### src/rtl/ir_hit_scorer.sv
// ir_hit_scorer: debounces IR target lines, queues hits and accumulates a saturating 4-digit BCD score.
// Ports:
//   clock, reset           system clock, synchronous active-high reset
//   ir_in_i                raw asynchronous IR receiver lines, one per target channel
//   game_active_i          new hit events are accepted only while high
//   clear_score_i          one-cycle pulse: zero the score and drop pending hits
//   double_points_i        power-up flag, sampled when a hit is dequeued
//   hit_pulse_o            one-cycle strobe per dequeued hit
//   hit_channel_o          channel index of the last dequeued hit
//   score_*_o              BCD score digits for the VGA display
//   saturated_o            high while the score is 9999
module ir_hit_scorer #(
    parameter int         NUM_CH     = 16,
    parameter int         DEBOUNCE   = 50000,
    parameter int         CNT_W      = 16,
    parameter logic [7:0] POINTS_BCD = 8'h10,
    parameter bit         ACTIVE_LOW = 1'b1
) (
    input  logic              clock,
    input  logic              reset,
    input  logic [NUM_CH-1:0] ir_in_i,
    input  logic              game_active_i,
    input  logic              clear_score_i,
    input  logic              double_points_i,
    output logic              hit_pulse_o,
    output logic [3:0]        hit_channel_o,
    output logic [3:0]        score_ones_o,
    output logic [3:0]        score_tens_o,
    output logic [3:0]        score_hundreds_o,
    output logic [3:0]        score_thousands_o,
    output logic              saturated_o
);
    typedef enum logic [1:0] {IDLE, ADD, ADD2} state_e;

    localparam logic [NUM_CH-1:0] RAW_IDLE = ACTIVE_LOW ? {NUM_CH{1'b1}} : {NUM_CH{1'b0}};
    localparam logic [CNT_W-1:0]  CNT_MAX  = CNT_W'(DEBOUNCE - 1);
    localparam logic [15:0]       PTS      = {8'h00, POINTS_BCD};

    logic [NUM_CH-1:0] sync1_q, sync2_q, deb_q, deb_d, deb_prev_q, mask_q, mask_d;
    logic [NUM_CH-1:0] lvl, rise, svc;
    logic [CNT_W-1:0]  cnt_q [NUM_CH];
    logic [CNT_W-1:0]  cnt_d [NUM_CH];
    state_e            state_q, state_d;
    logic              dbl_q, dbl_d, hit_pulse_q, hit_pulse_d;
    logic [3:0]        hit_channel_q, hit_channel_d, sel;
    logic [15:0]       score_q, score_d;

    // Digit-serial BCD add of the point value; a carry out of the top digit clamps to 9999.
    function automatic logic [15:0] bcd_add(input logic [15:0] a);
        logic [4:0]  d;
        logic        c;
        logic [15:0] r;
        c = 1'b0;
        r = '0;
        for (int k = 0; k < 4; k++) begin
            d = {1'b0, a[4*k +: 4]} + {1'b0, PTS[4*k +: 4]} + {4'd0, c};
            c = d > 5'd9;
            r[4*k +: 4] = c ? d[3:0] - 4'd10 : d[3:0];
        end
        return c ? 16'h9999 : r;
    endfunction

    assign lvl  = ACTIVE_LOW ? ~sync2_q : sync2_q;
    assign rise = deb_q & ~deb_prev_q;

    always_comb begin
        deb_d = deb_q;
        for (int i = 0; i < NUM_CH; i++) begin
            cnt_d[i] = '0;
            if (lvl[i] != deb_q[i]) begin
                if (cnt_q[i] == CNT_MAX) deb_d[i] = lvl[i];
                else cnt_d[i] = cnt_q[i] + 1'b1;
            end
        end
    end

    // Lowest-index pending channel wins.
    always_comb begin
        sel = '0;
        for (int i = NUM_CH - 1; i >= 0; i--)
            if (mask_q[i]) sel = 4'(i);
    end

    always_comb begin
        state_d       = state_q;
        dbl_d         = dbl_q;
        hit_pulse_d   = 1'b0;
        hit_channel_d = hit_channel_q;
        score_d       = score_q;
        svc           = '0;
        case (state_q)
            IDLE: if (|mask_q) begin
                svc           = NUM_CH'(1) << sel;
                hit_channel_d = sel;
                hit_pulse_d   = 1'b1;
                dbl_d         = double_points_i;
                state_d       = ADD;
            end
            ADD: begin
                score_d = bcd_add(score_q);
                state_d = dbl_q ? ADD2 : IDLE;
            end
            ADD2: begin
                score_d = bcd_add(score_q);
                state_d = IDLE;
            end
            default: state_d = IDLE;
        endcase
        // A new event re-arms a bit even if it is being serviced this cycle.
        mask_d = (mask_q & ~svc) | (game_active_i ? rise : '0);
        if (clear_score_i) begin
            score_d     = '0;
            mask_d      = '0;
            state_d     = IDLE;
            hit_pulse_d = 1'b0;
            dbl_d       = 1'b0;
        end
    end

    always_ff @(posedge clock) begin
        if (reset) begin
            sync1_q       <= RAW_IDLE;
            sync2_q       <= RAW_IDLE;
            deb_q         <= '0;
            deb_prev_q    <= '0;
            for (int i = 0; i < NUM_CH; i++) cnt_q[i] <= '0;
            mask_q        <= '0;
            state_q       <= IDLE;
            dbl_q         <= 1'b0;
            hit_pulse_q   <= 1'b0;
            hit_channel_q <= '0;
            score_q       <= '0;
        end else begin
            sync1_q       <= ir_in_i;
            sync2_q       <= sync1_q;
            deb_q         <= deb_d;
            deb_prev_q    <= deb_q;
            for (int i = 0; i < NUM_CH; i++) cnt_q[i] <= cnt_d[i];
            mask_q        <= mask_d;
            state_q       <= state_d;
            dbl_q         <= dbl_d;
            hit_pulse_q   <= hit_pulse_d;
            hit_channel_q <= hit_channel_d;
            score_q       <= score_d;
        end
    end

    assign hit_pulse_o       = hit_pulse_q;
    assign hit_channel_o     = hit_channel_q;
    assign score_ones_o      = score_q[3:0];
    assign score_tens_o      = score_q[7:4];
    assign score_hundreds_o  = score_q[11:8];
    assign score_thousands_o = score_q[15:12];
    assign saturated_o       = score_q == 16'h9999;
endmodule
### config.mk
export PLATFORM = asap7
export DESIGN_NAME = ir_hit_scorer
export DESIGN_NICKNAME = d
export VERILOG_FILES = /design/src/rtl/ir_hit_scorer.sv
export SDC_FILE = /design/constraint.sdc
export NUM_CORES = 1
export LEC_CHECK = 0
export BUFFER_PORTS_ARGS = -buffer_cell BUFx3_ASAP7_75t_R
export CAP_MARGIN = 20
export CORE_ASPECT_RATIO = 1.1
export CORE_MARGIN = 3
export CORE_UTILIZATION = 62
export CORNER = TC
export CTS_CLUSTER_SIZE = 14
export DETAILED_ROUTE_END_ITERATION = 8
export PLACE_DENSITY = 0.81
export SLEW_MARGIN = 15
export SYNTH_ARGS = -nofsm -noshare
export SYNTH_HDL_FRONTEND = slang
export SYNTH_SLANG_ARGS = --single-unit
### constraint.sdc
# times in ps, capacitances in fF
create_clock -name clock -period 349 [get_ports clock]
set_input_delay 52.35 -clock clock [delete_from_list [all_inputs] [get_ports clock]]
set_output_delay 52.35 -clock clock [all_outputs]
set_load 10 [all_outputs]
Yosys cells after proc, flatten, opt, wreduce, memory -nomap -nowiden
Memory sizes are Yosys's and may differ from the RTL's.
Index checks and enable logic that the tools add are counted.

cells by class
  multiply operators = 0
  $lt $le $gt $ge = 4
  add/sub/neg operators = 23
  muxes and demuxes = 78
  bitwise operators = 23
  eq/ne operators = 36
  shift operators = 1
  div/mod/pow operators = 0
  reduce and logical (&&, ||, !) cells = 24

operator list
  operator                                                       number
  two-way mux 16 bit                                             52
  equality test 16 bit, second input constant                    17
  adder 16 x 1 -> 16 bit, second input constant                  16
  two-way mux 4 bit                                              19
  NOT 16 bit                                                     3
  AND reduction 2 bit                                            18
  AND 16 bit                                                     2
  inequality test 1 bit                                          16
  bitwise OR 1 bit                                               16
  bitwise OR 16 bit                                              1
  OR reduction 16 bit                                            1
  << shifter 1 x 4 -> 16 bit, first input constant               1
  greater-than comparator 5 x 4 -> 1 bit, second input constant  3
  subtractor 4 bit, second input constant                        3
  adder 4 x 1 -> 5 bit                                           2
  adder 4 x 1 -> 5 bit, second input constant                    1
  adder 5 x 1 -> 5 bit                                           1
  greater-than comparator 4 bit, second input constant           1
  two-way mux 1 bit                                              4
  two-way mux 2 bit                                              2
  case mux 2 bit (2 select lines)                                1
  OR reduction 2 bit                                             2
  OR reduction 3 bit                                             1
  equality test 2 x 1 -> 1 bit, second input constant            1
  other kinds (5)                                                5

storage, ports and cells
  register bits after elaboration = 104
  output and inout bits = 22
  RAM bits = 256
  memories kept = 1
  bits in latches = 0
  memory bits (read-only) = 0

memory list
  memory  words  bits a word  read ports  clocked after Yosys merged registers in  wr ports  RTL line  RTL
  cnt_q   16     16           16          0                                        16        41        logic [CNT_W-1:0] cnt_q [NUM_CH];

Logic depth before layout (Yosys ltp)
Gate-level depths: netlist of the first run.

  depth in word-level cells = 22
  gate-level depth with buffers = 7
  mapped depth without buffers = 5

Worst setup path after synthesis of the first run
Ideal clock, no wire load.

  path kind = reg-to-output
  start point = register score_q[4]
  end point = output port saturated_o
  setup slack = 34.1 ps
  buffers on the path = 0
  arrival = 262.6 ps
  required time = 296.6 ps
  cell stages (with the launch flop) = 4
  cell sequence = DFFHQNx1 > INVx1 > AND5x1 > AND5x1

on the way
  word-level cells in the longest chain between the ends = 1

ends and longest elaborated chain
  what                      RTL line  RTL
  start: declaration        46        logic [15:0] score_q, score_d;
  start signal: assignment  144       score_q <= score_d;
  equality test 16 bit      154       assign saturated_o = score_q == 16'h9999;
  end: declaration          31        output logic saturated_o

No other way between the ends.

Worst setup path in the final report of the first run
  start point = register score_q[13]
  end point = output port saturated_o

The elaborated chain is that of the path after synthesis.

==> impl_metrics.toml, run 1 <==
[sta]
worst_slew_pin_slew_ps = 117
grt_setup_unrepaired = "yes"
skew_ps = 8.22
timing.setup.tns_ps = 0
final_min_period_over_clock_period = 0.984
final-setup-viol-count = 0
finalHoldViolCount = 0
fmax_mhz = 2910
final.setup.worst_slack_ps = 5.51
time_the_final_worst_path_needs_with_i_o_delays_and_setup_ps = 343
slew_viol_final = 0
worst_slew_margin_rel = 0.634

[synthesis]
synth_area_leader_cell = "DFFHQNx1_ASAP7_75t_R"
ys.flop_type = "DFFHQNx1_ASAP7_75t_R"
synth-adder-area-share = 0
synth_seq_cells = 360
synthMostInstantiatedCell = "DFFHQNx1_ASAP7_75t_R"
syn-instance-count = 1628
ys.warnings.count = 1
synth.net_count = 1649
synth_top_cells_by_area = "DFFHQNx1_ASAP7_75t_R, AND3x1_ASAP7_75t_R, NAND2x1_ASAP7_75t_R"
post_synth_and_or_nand_nor_area_fraction = 0.359
synthesis.area_per_instance_um2 = 0.138
synth_seq_area_share = 0.469
dominant_combinational_cell_family_by_area_after_synthesis = "simple AND/OR/NAND/NOR gates"
mapped_cell_area_um2 = 224
post_synth_num_cell_types = 34
synth.top_cell.area_share = 0.469
synthXorXnorAreaFrac = 0.0526
asyncSetResetFlopFracSynth = 0
synth_common_cells = "DFFHQNx1_ASAP7_75t_R, AND3x1_ASAP7_75t_R, NAND2x1_ASAP7_75t_R, INVx1_ASAP7_75t_R, OR3x1_ASAP7_75t_R"
synth_compound_gate_area_share = 0.0846

[power]
vdd_ir_drop_max_mv = 2.90
clkPwrFrac = 0.428
comb_power_share = 0.021
total_power_after_layout_mw = 2.24
total_switching_power_uw = 443
share_seq_of_total_power = 0.551
cellPowerDensity_nw_per_um2 = 9160
leakage_nw = 232
intPower_mw = 1.80
switching_share = 0.198

[routing]
detail_route.wirelength_um = 3330
wl_m3_um = 1600
drc = 0
wl_per_cell_um = 1.74
routed_via_density = 7.20
final_antenna_net_count = 0
num_vias = 13792
dr.pass1.iters = 4
m4_wirelength_um = 245
initial_detailed_routing_violation_count = 321
m2Wirelength_um = 1400

[die]
die-area_um2 = 625
top_level_ports = 43
dieWidth_um = 24.1
std_cell_rows = 72
design.core.area_um2 = 352
die_h_um = 25.9
initial_core_util = 0.637

[worst_setup_path]
critPathArrivalTime_ps = 291
crit_path_start_kind = "flop"
worstSetupEndpointType = "output port"
required_ps = 297
ff2ff_path_depth = 5
crit_path_max_fanout = 2
critical_path_class = "flop to output port"

[place]
gp_congestion = 0.556
postPlaceCellArea_um2 = 231
pre_cts_slack_ps = 30.3
buffer_ports.inserted = 42
hpwl_um = 2310

[global_route]
grt_pass1_vias = 12884
grt_first_pass_wirelength_um = 5650
globalRouteOverflowTotal = 0
pin_count_of_the_biggest_net_entering_global_routing = 34
globalRouteTotalUtil = 0.0630

[cells_and_area]
synthToLayoutAreaGrowth_pct = 9.39
final_design_area_no_fill_um2 = 245
final_nets = 1765
final.fill_count = 1686
antenna_cells_inserted = 0
layout.core_utilization = 0.696
layout-drive-gt1-share = 0.282

[clock_tree]
count_of_clock_tree_sinks = 360
clkSlewWorstSetupHoldPaths_ps = 16
cts_buffer_depth = 3
clk_latency_ps = 99
tritoncts = "done"
cts_buffers = 42
cts_root_buf = "BUFx4_ASAP7_75t_R"
cts_htree_levels = 2

[worst_hold_path]
whs_path_depth = 4
worst_hold_path_type = "input port to flop"

[outcome]
status = "complete, no violations"

[job]
max-cap-violations = 0
sequential cells by signal, indices dropped and copies added (netlist names):
signal and count:
hit_pulse_o 1, dbl_q 1, deb_q 16, hit_channel_o 4, cnt_q 256, state_q 2
deb_prev_q 16, score_q 16, mask_q 16, sync1_q 16, sync2_q 16
worst max-delay path, cell delays in order, from the launching register on:
cell                  delay [ps]
DFFHQNx1_ASAP7_75t_R          56
AND4x1_ASAP7_75t_R            32
AND5x1_ASAP7_75t_R            37
AND5x1_ASAP7_75t_R            43
BUFx6f_ASAP7_75t_R            25
layout make-up:
type | instances | area (um2) | area share
Multi-Input combinational cell | 1114 | 111 | 0.454
Inverter | 121 | 5.32 | 0.0217
Tap cell | 144 | 4.20 | 0.0171
Timing Repair Buffer | 105 | 8.78 | 0.0358
Clock inverter | 1 | 0.0729 | 0.000298
Clock buffer | 71 | 10.3 | 0.0422
Sequential cell | 360 | 105 | 0.429
timing repair:
action,in CTS,in global routing
setup buffers,7,1
pin swaps,2,0
hold buffers,40,0
gates resized for setup,4,0
setup endpoints to repair,1,1
endpoints found under the hold margin,25,0
power by group through the flow:
stage               Sequential [mW]  Combinational, mW  Clock [mW]
global placement               1.28             0.0396           0
global route                   1.23             0.0496        1.01
CTS                            1.24             0.0473       0.969
detailed placement             1.28             0.0397           0
finish                         1.24             0.0473       0.959
floorplan                      1.27             0.0315           0
per-stage QoR:
step                      hold slack (ps)  cells
final                                9.21   1916
after CTS                            3.23   1915
after global routing                0.190   1916
after global placement               45.8   1796
after floorplan                      45.7   1628
after detailed placement             46.0   1796
metal layers:
layer,global-route usage,part of all wire,up-vias
M3,0.125,0.48,514
M5,0.0149,0.027,0
M6,0,0,0
M7,0,0,-
M4,0.0164,0.074,78
M1,-,-,5838
M2,0.150,0.42,7362
cells by family (layout without fill, tap and decap cells):
group                  Yosys count  in the layout
buffers and inverters          154            298
XOR/XNOR                        73             73
flip-flops                     360            360
AO/OA/AOI/OAI                  158            158
AND/OR/NAND/NOR                883            883
final timing paths:
kind                       startpoint                      end  slack (ps)
max          score_q[13]$_SDFFE_PP0P_              saturated_o           6
min                       ir_in_i[15]   sync1_q[15]$_SDFF_PP1_           9
max reg2reg   cnt_q[0][81]$_SDFF_PP0_  cnt_q[0][95]$_SDFF_PP0_          30
min reg2reg     sync1_q[8]$_SDFF_PP1_    sync2_q[8]$_SDFF_PP1_          43
layout by cell type (no fill, tap or decap), drive strengths merged, types with 2 or more instances in the layout:
| cell type | n |
|---|---|
| AND2 | 82 |
| AND3 | 228 |
| AND4 | 32 |
| AND5 | 7 |
| AO21 | 19 |
| AO211 | 2 |
| AO31 | 2 |
| AOI21 | 15 |
| AOI221 | 4 |
| BUF | 176 |
| DFFHQN | 360 |
| INV | 122 |
| NAND2 | 205 |
| NOR2 | 25 |
| NOR3 | 7 |
| OA21 | 31 |
| OA211 | 29 |
| OA31 | 6 |
| OAI21 | 47 |
| OR2 | 95 |
| OR3 | 111 |
| OR4 | 54 |
| OR5 | 36 |
| XNOR2 | 25 |
| XOR2 | 48 |
No activity file was read; power rests on OpenSTA's default activity.
==> run 2: changes to the inputs <==
--- a/config.mk
+++ b/config.mk
@@ -5,6 +5,7 @@
 export SDC_FILE = /design/constraint.sdc
 export NUM_CORES = 1
 export LEC_CHECK = 0
+export ABC_AREA = 1
 export BUFFER_PORTS_ARGS = -buffer_cell BUFx3_ASAP7_75t_R
 export CAP_MARGIN = 20
 export CORE_ASPECT_RATIO = 1.1
==> run 2 against run 1 <==
Compared with the run above: clock-buffer cell count increased by 5; non-clock buffer count increased by 12; global-route usage decreased by 0.20 points; largest cell class unchanged.
==> impl_metrics.toml, run 2 <==
[outcome]
status = "complete, no violations"

[die]
std_cell_rows = 74
initial_core_util = 0.631
design.core.area_um2 = 368
dieWidth_um = 24.5
top_level_ports = 43
die-area_um2 = 643
die_h_um = 26.3

[cells_and_area]
layout-drive-gt1-share = 0.245
final_design_area_no_fill_um2 = 256
top_register = "cnt_q"
antenna_cells_inserted = 0
final_nets = 1992
synthToLayoutAreaGrowth_pct = 10.1
layout.cells.most_common_list = "DFFHQNx1_ASAP7_75t_R, INVx1_ASAP7_75t_R, AND3x1_ASAP7_75t_R, NAND2x1_ASAP7_75t_R, NOR2x1_ASAP7_75t_R"
layout.core_utilization = 0.695
final.fill_count = 1790
mostFrequentLayoutCell = "DFFHQNx1_ASAP7_75t_R"
largest_register_ff_count = 256

[routing]
detail_route.wirelength_um = 3340
drc = 0
final_antenna_net_count = 0
wl_per_cell_um = 1.55
routed_via_density = 6.62
dr.pass1.iters = 3
initial_detailed_routing_violation_count = 245
num_vias = 14235

[sta]
final_min_period_over_clock_period = 0.964
fmax_mhz = 2970
time_the_final_worst_path_needs_with_i_o_delays_and_setup_ps = 337
final.setup.worst_slack_ps = 12.5
final-setup-viol-count = 0
slew_viol_final = 0
fin_worst_hold_slack_ps = 10.5
worst_slew_margin_rel = 0.632
worst_slew_pin_slew_ps = 118
finalHoldViolCount = 0
skew_ps = 8.04

[place]
gp_congestion = 0.570
postPlaceCellArea_um2 = 239
buffer_ports.inserted = 42
pre_cts_slack_ps = 5.10
hpwl_um = 2390

[worst_setup_path]
worstSetupEndpointType = "flop"
critPathArrivalTime_ps = 420
required_ps = 433
crit_path_max_fanout = 5
crit_path_start_kind = "flop"
ff2ff_path_depth = 14
r2r_setup_slack_ps = 12
critical_path_class = "flop to flop"

[global_route]
pin_count_of_the_biggest_net_entering_global_routing = 23
globalRouteOverflowTotal = 0
grt_first_pass_wirelength_um = 5610
globalRouteTotalUtil = 0.0610
grt_pass1_vias = 13744

[clock_tree]
cts_htree_levels = 2
cts_buffers = 43
cts_root_buf = "BUFx4_ASAP7_75t_R"
clk_latency_ps = 98
count_of_clock_tree_sinks = 360
tritoncts = "done"
cts_buffer_depth = 3
clkSlewWorstSetupHoldPaths_ps = 16

[synthesis]
ys.warnings.count = 1
synth_area_leader_cell = "DFFHQNx1_ASAP7_75t_R"
synth_top_cells_by_area = "DFFHQNx1_ASAP7_75t_R, AND3x1_ASAP7_75t_R, NAND2x1_ASAP7_75t_R"
synth_common_cells = "DFFHQNx1_ASAP7_75t_R, INVx1_ASAP7_75t_R, AND3x1_ASAP7_75t_R, NAND2x1_ASAP7_75t_R, NOR2x1_ASAP7_75t_R"
post_synth_num_cell_types = 38
synth.net_count = 1861
ys.flop_type = "DFFHQNx1_ASAP7_75t_R"
asyncSetResetFlopFracSynth = 0
synth_seq_area_share = 0.452
synthMostInstantiatedCell = "DFFHQNx1_ASAP7_75t_R"
syn-instance-count = 1840
synth_seq_cells = 360
synthesis.area_per_instance_um2 = 0.126
synth.top_cell.area_share = 0.452
mapped_cell_area_um2 = 232

[power]
cellPowerDensity_nw_per_um2 = 9030
leakage_nw = 238
vdd_ir_drop_max_mv = 3.35

[worst_hold_path]
whs_path_depth = 4
worst_hold_path_type = "input port to flop"

[job]
max-cap-violations = 0
[run 2: changes by cell type after synthesis, moves of 35 or more]
cell | previous run | this run
INVx1_ASAP7_75t_R | 121 | 333
NOR2x1_ASAP7_75t_R | 25 | 104
OR2x2_ASAP7_75t_R | 95 | 25
OR3x1_ASAP7_75t_R | 111 | 55
AO21x1_ASAP7_75t_R | 19 | 65
OA21x2_ASAP7_75t_R | 31 | 67
NOR2x2_ASAP7_75t_R | 0 | 35
[run 2: area by class of cell]
type | count | area [um2] | area share
Timing Repair Buffer | 117 | 9.68 | 0.0379
Sequential cell | 360 | 105 | 0.411
Tap cell | 148 | 4.32 | 0.0169
Clock buffer | 76 | 11.4 | 0.0446
Inverter | 345 | 15.3 | 0.0599
Multi-Input combinational cell | 1104 | 110 | 0.430
[run 2: power by group]
group / switching (mW) / leakage, nW / internal (mW) / total [mW]
registers: 0.00485 / 78.9 / 1.23 / 1.24
logic: 0.0254 / 144 / 0.0232 / 0.0487
clock network: 0.419 / 15.1 / 0.605 / 1.02
total: 0.449 / 238 / 1.86 / 2.31
[run 2: cell families after synthesis]
family	count (synthesis)	share of synthesized area
XOR/XNOR	33	0.0228
flip-flops	360	0.452
AND/OR/NAND/NOR	830	0.340
AO/OA/AOI/OAI	241	0.109
buffers and inverters	376	0.0759
[run 2: worst max-delay path, stage by stage (launching register included)]
cell,delay [ps]
DFFHQNx1_ASAP7_75t_R,66
NOR2x2_ASAP7_75t_R,20
AND3x2_ASAP7_75t_R,39
AND3x4_ASAP7_75t_R,31
NAND2x2_ASAP7_75t_R,13
NOR2x2_ASAP7_75t_R,15
NAND2x2_ASAP7_75t_R,15
NOR2x2_ASAP7_75t_R,15
NAND2x2_ASAP7_75t_R,15
NOR2x2_ASAP7_75t_R,15
INVx3_ASAP7_75t_R,14
NOR2x2_ASAP7_75t_R,16
NAND2x2_ASAP7_75t_R,12
AND2x2_ASAP7_75t_R,23
NOR2x2_ASAP7_75t_R,10
[run 2: worst paths after layout]
kind,startpoint,to
setup reg to reg,cnt_q[0][16]$_SDFF_PP0_,cnt_q[0][31]$_SDFF_PP0_
setup / recovery,cnt_q[0][16]$_SDFF_PP0_,cnt_q[0][31]$_SDFF_PP0_
hold / removal,ir_in_i[12],sync1_q[12]$_SDFF_PP1_
hold reg to reg,sync1_q[6]$_SDFF_PP1_,sync2_q[6]$_SDFF_PP1_
[run 2: what timing repair did]
item,in CTS,in global routing
endpoints found under the hold margin,19,0
pin swaps,0,5
setup buffers,1,13
endpoints found under the setup margin,1,6
hold buffers,46,0
gates resized for setup,0,6
[run 2: per-stage QoR]
step           instances  setup TNS, ps  power (mW)
2_1_floorplan       1840              0        1.31
3_3_place_gp        2014              0        1.31
3_5_place_dp        2014              0        1.31
4_1_cts             2137              0        2.32
5_1_grt             2150          -3.97        2.36
6_report            2150              0        2.31
[run 2: routing by layer]
layer	track usage	routed length, um	share of wire	up-vias
M1	-	-	-	6150
M2	0.136	1370	0.41	7601
M3	0.128	1660	0.50	412
M4	0.0163	220	0.066	72
M5	0.0133	78	0.023	0
M6	0	0	0	0
M7	0	0	0	-
==> run 3: changes to the inputs <==
--- a/config.mk
+++ b/config.mk
@@ -10,11 +10,13 @@
 export CAP_MARGIN = 20
 export CORE_ASPECT_RATIO = 1.1
 export CORE_MARGIN = 3
-export CORE_UTILIZATION = 62
+export CORE_UTILIZATION = 60
 export CORNER = TC
 export CTS_CLUSTER_SIZE = 14
 export DETAILED_ROUTE_END_ITERATION = 8
-export PLACE_DENSITY = 0.81
+export GPL_TIMING_DRIVEN = 0
+export PLACE_DENSITY = 0.79
+export SKIP_LAST_GASP = 1
 export SLEW_MARGIN = 15
 export SYNTH_ARGS = -nofsm -noshare
 export SYNTH_HDL_FRONTEND = slang
==> run 3 against run 2 <==
Compared with the run above: worst hold slack worse by 1.7 ps; clock power down 6%; global-route usage increased by 0.070 points; total power decreased by 2.7%; critical path depth is 3 lower; clock skew hardly changed; non-clock buffer count is 15 higher; setup slack got worse by 4.4 ps; clock-buffer cell count decreased by 4; core utilization fell by 2.0 points; die area grew 2.5%; sequential power is essentially flat.
==> impl_metrics.toml, run 3 (synthesis results as in run 2) <==
[outcome]
status = "complete, no violations"

[sta]
final.setup.worst_slack_ps = 8.02
fmax_mhz = 2930
skew_ps = 8.02
final_min_period_over_clock_period = 0.977
finalHoldViolCount = 0
worst_slew_margin_rel = 0.641
final-setup-viol-count = 0
time_the_final_worst_path_needs_with_i_o_delays_and_setup_ps = 341
grt_setup_unrepaired = "no"
timing.setup.tns_ps = 0
worst_slew_pin_slew_ps = 115
slew_viol_final = 0

[cells_and_area]
antenna_cells_inserted = 0
final.fill_count = 1909
synthToLayoutAreaGrowth_pct = 9.99
mostFrequentLayoutCell = "DFFHQNx1_ASAP7_75t_R"
top_register = "cnt_q"
final_nets = 2006
layout-drive-gt1-share = 0.248
final_design_area_no_fill_um2 = 255
layout.cells.most_common_list = "DFFHQNx1_ASAP7_75t_R, INVx1_ASAP7_75t_R, AND3x1_ASAP7_75t_R, NAND2x1_ASAP7_75t_R, NOR2x1_ASAP7_75t_R"
largest_register_ff_count = 256

[worst_setup_path]
critical_path_class = "flop to flop"
path_buf_inv = 1
crit_path_max_fanout = 6
crit_family = "simple AND/OR/NAND/NOR gates"
timing.critical_path.cells = "AND2x4, NOR2x2, NOR2x2, AO21x2, OA21x2, NAND2x2, AO21x2, NAND2x2, NOR2x2, INVx2, AND4x2"
worstSetupEndpointType = "flop"
slowest_stage = "DFFHQNx1_ASAP7_75t_R"
crit_path_start_kind = "flop"
timing.critical_path.slowest_cell_delay_ps = 61
critPathArrivalTime_ps = 426
required_ps = 434
cpMostUsedCell = "NOR2x2_ASAP7_75t_R"

[die]
die-area_um2 = 659
design.core.area_um2 = 378
dieWidth_um = 24.8
initial_core_util = 0.614
die_h_um = 26.6
std_cell_rows = 75
top_level_ports = 43

[global_route]
pin_count_of_the_biggest_net_entering_global_routing = 13
globalRouteOverflowTotal = 0
grt_first_pass_wirelength_um = 5770
grt_pass1_vias = 13608
globalRouteTotalUtil = 0.0617

[clock_tree]
cts_htree_levels = 2
tritoncts = "done"
clkSlewWorstSetupHoldPaths_ps = 16
cts_root_buf = "BUFx4_ASAP7_75t_R"
cts_buffers = 42
clk_latency_ps = 99
cts_buffer_depth = 3
count_of_clock_tree_sinks = 360

[power]
vdd_ir_drop_max_mv = 3.27
leakage_nw = 238
cellPowerDensity_nw_per_um2 = 8800

[place]
hpwl_um = 2520
postPlaceCellArea_um2 = 240
buffer_ports.inserted = 42
gp_congestion = 0.566
pre_cts_slack_ps = 0.656

[routing]
initial_detailed_routing_violation_count = 327
drc = 0
wl_per_cell_um = 1.59
routed_via_density = 6.63
final_antenna_net_count = 0
num_vias = 14340
detail_route.wirelength_um = 3440
dr.pass1.iters = 4

[worst_hold_path]
worst_hold_path_type = "input port to flop"

[job]
max-cap-violations = 0
-- run 3: cell count changes in the layout (fill, tap and decap cells not counted) --
cell,delta
BUFx2_ASAP7_75t_R,+19
BUFx10_ASAP7_75t_R,-2
BUFx3_ASAP7_75t_R,-2
BUFx4f_ASAP7_75t_R,-2
BUFx6f_ASAP7_75t_R,-2
AND3x2_ASAP7_75t_R,+1
AND3x4_ASAP7_75t_R,-1
BUFx24_ASAP7_75t_R,-1
BUFx5_ASAP7_75t_R,+1
INVx3_ASAP7_75t_R,+1
NAND3x1_ASAP7_75t_R,+1
NAND3x2_ASAP7_75t_R,-1
NOR2x1_ASAP7_75t_R,+1
NOR2x2_ASAP7_75t_R,-1
-- run 3: routing by layer --
layer	routed length (um)	vias to the layer above	GRT usage
M2	1430	7673	0.139
M4	233	68	0.0165
M6	0	0	0
M1	-	6177	-
M3	1710	422	0.130
M7	0	-	0
M5	62	0	0.0121
-- run 3: timing repair --
item / in CTS / in global routing
setup endpoints to repair: 1 / 18
endpoints found under the hold margin: 19 / 0
setup buffers: 1 / 22
hold buffers: 36 / 0
resized for setup: 0 / 3
pin swaps: 0 / 9
-- run 3: through the flow --
stage                     std cells   util  total power [mW]  hold slack [ps]
after global routing           2164  0.675              2.30            0.536
after CTS                      2142  0.670              2.26             2.19
after floorplan                1840      -              1.31             45.7
final                          2164  0.675              2.25             8.82
after global placement         2032  0.635              1.32             46.0
after detailed placement       2032  0.635              1.32             46.0
-- run 3: final cells by class --
cell class / count / area (um2) / share of cell area
buffer: 31 / 2.33 / 0.00913
clock buffer: 72 / 10.4 / 0.0407
clock inverter: 1 / 0.0729 / 0.000285
inverter: 345 / 15.3 / 0.0600
multi-input combinational: 1104 / 110 / 0.429
sequential: 360 / 105 / 0.411
tap: 150 / 4.37 / 0.0171
timing repair buffer: 101 / 8.31 / 0.0325
-- run 3: report_power, final --
group	switching (mW)	total [mW]	internal, mW
logic	0.0268	0.0503	0.0233
clock network	0.415	0.961	0.546
registers	0.00470	1.24	1.23
total	0.447	2.25	1.80
-- run 3: final timing paths --
| kind | start | end | slack, ps | depth (start not counted) |
|---|---|---|---|---|
| max | score_q[1]$_SDFFE_PP0P_ | score_q[10]$_SDFFE_PP0P_ | 8 | 11 |
| max reg2reg | score_q[1]$_SDFFE_PP0P_ | score_q[10]$_SDFFE_PP0P_ | 8 | 11 |
| min reg2reg | sync1_q[6]$_SDFF_PP1_ | sync2_q[6]$_SDFF_PP1_ | 43 | 1 |
| min | ir_in_i[9] | sync1_q[9]$_SDFF_PP1_ | 9 | 4 |
-- run 3: tightest hold or removal path: stages --
cell and delay (ps):
BUFx2_ASAP7_75t_R 15, BUFx3_ASAP7_75t_R 16, BUFx2_ASAP7_75t_R 17, OR2x2_ASAP7_75t_R 21
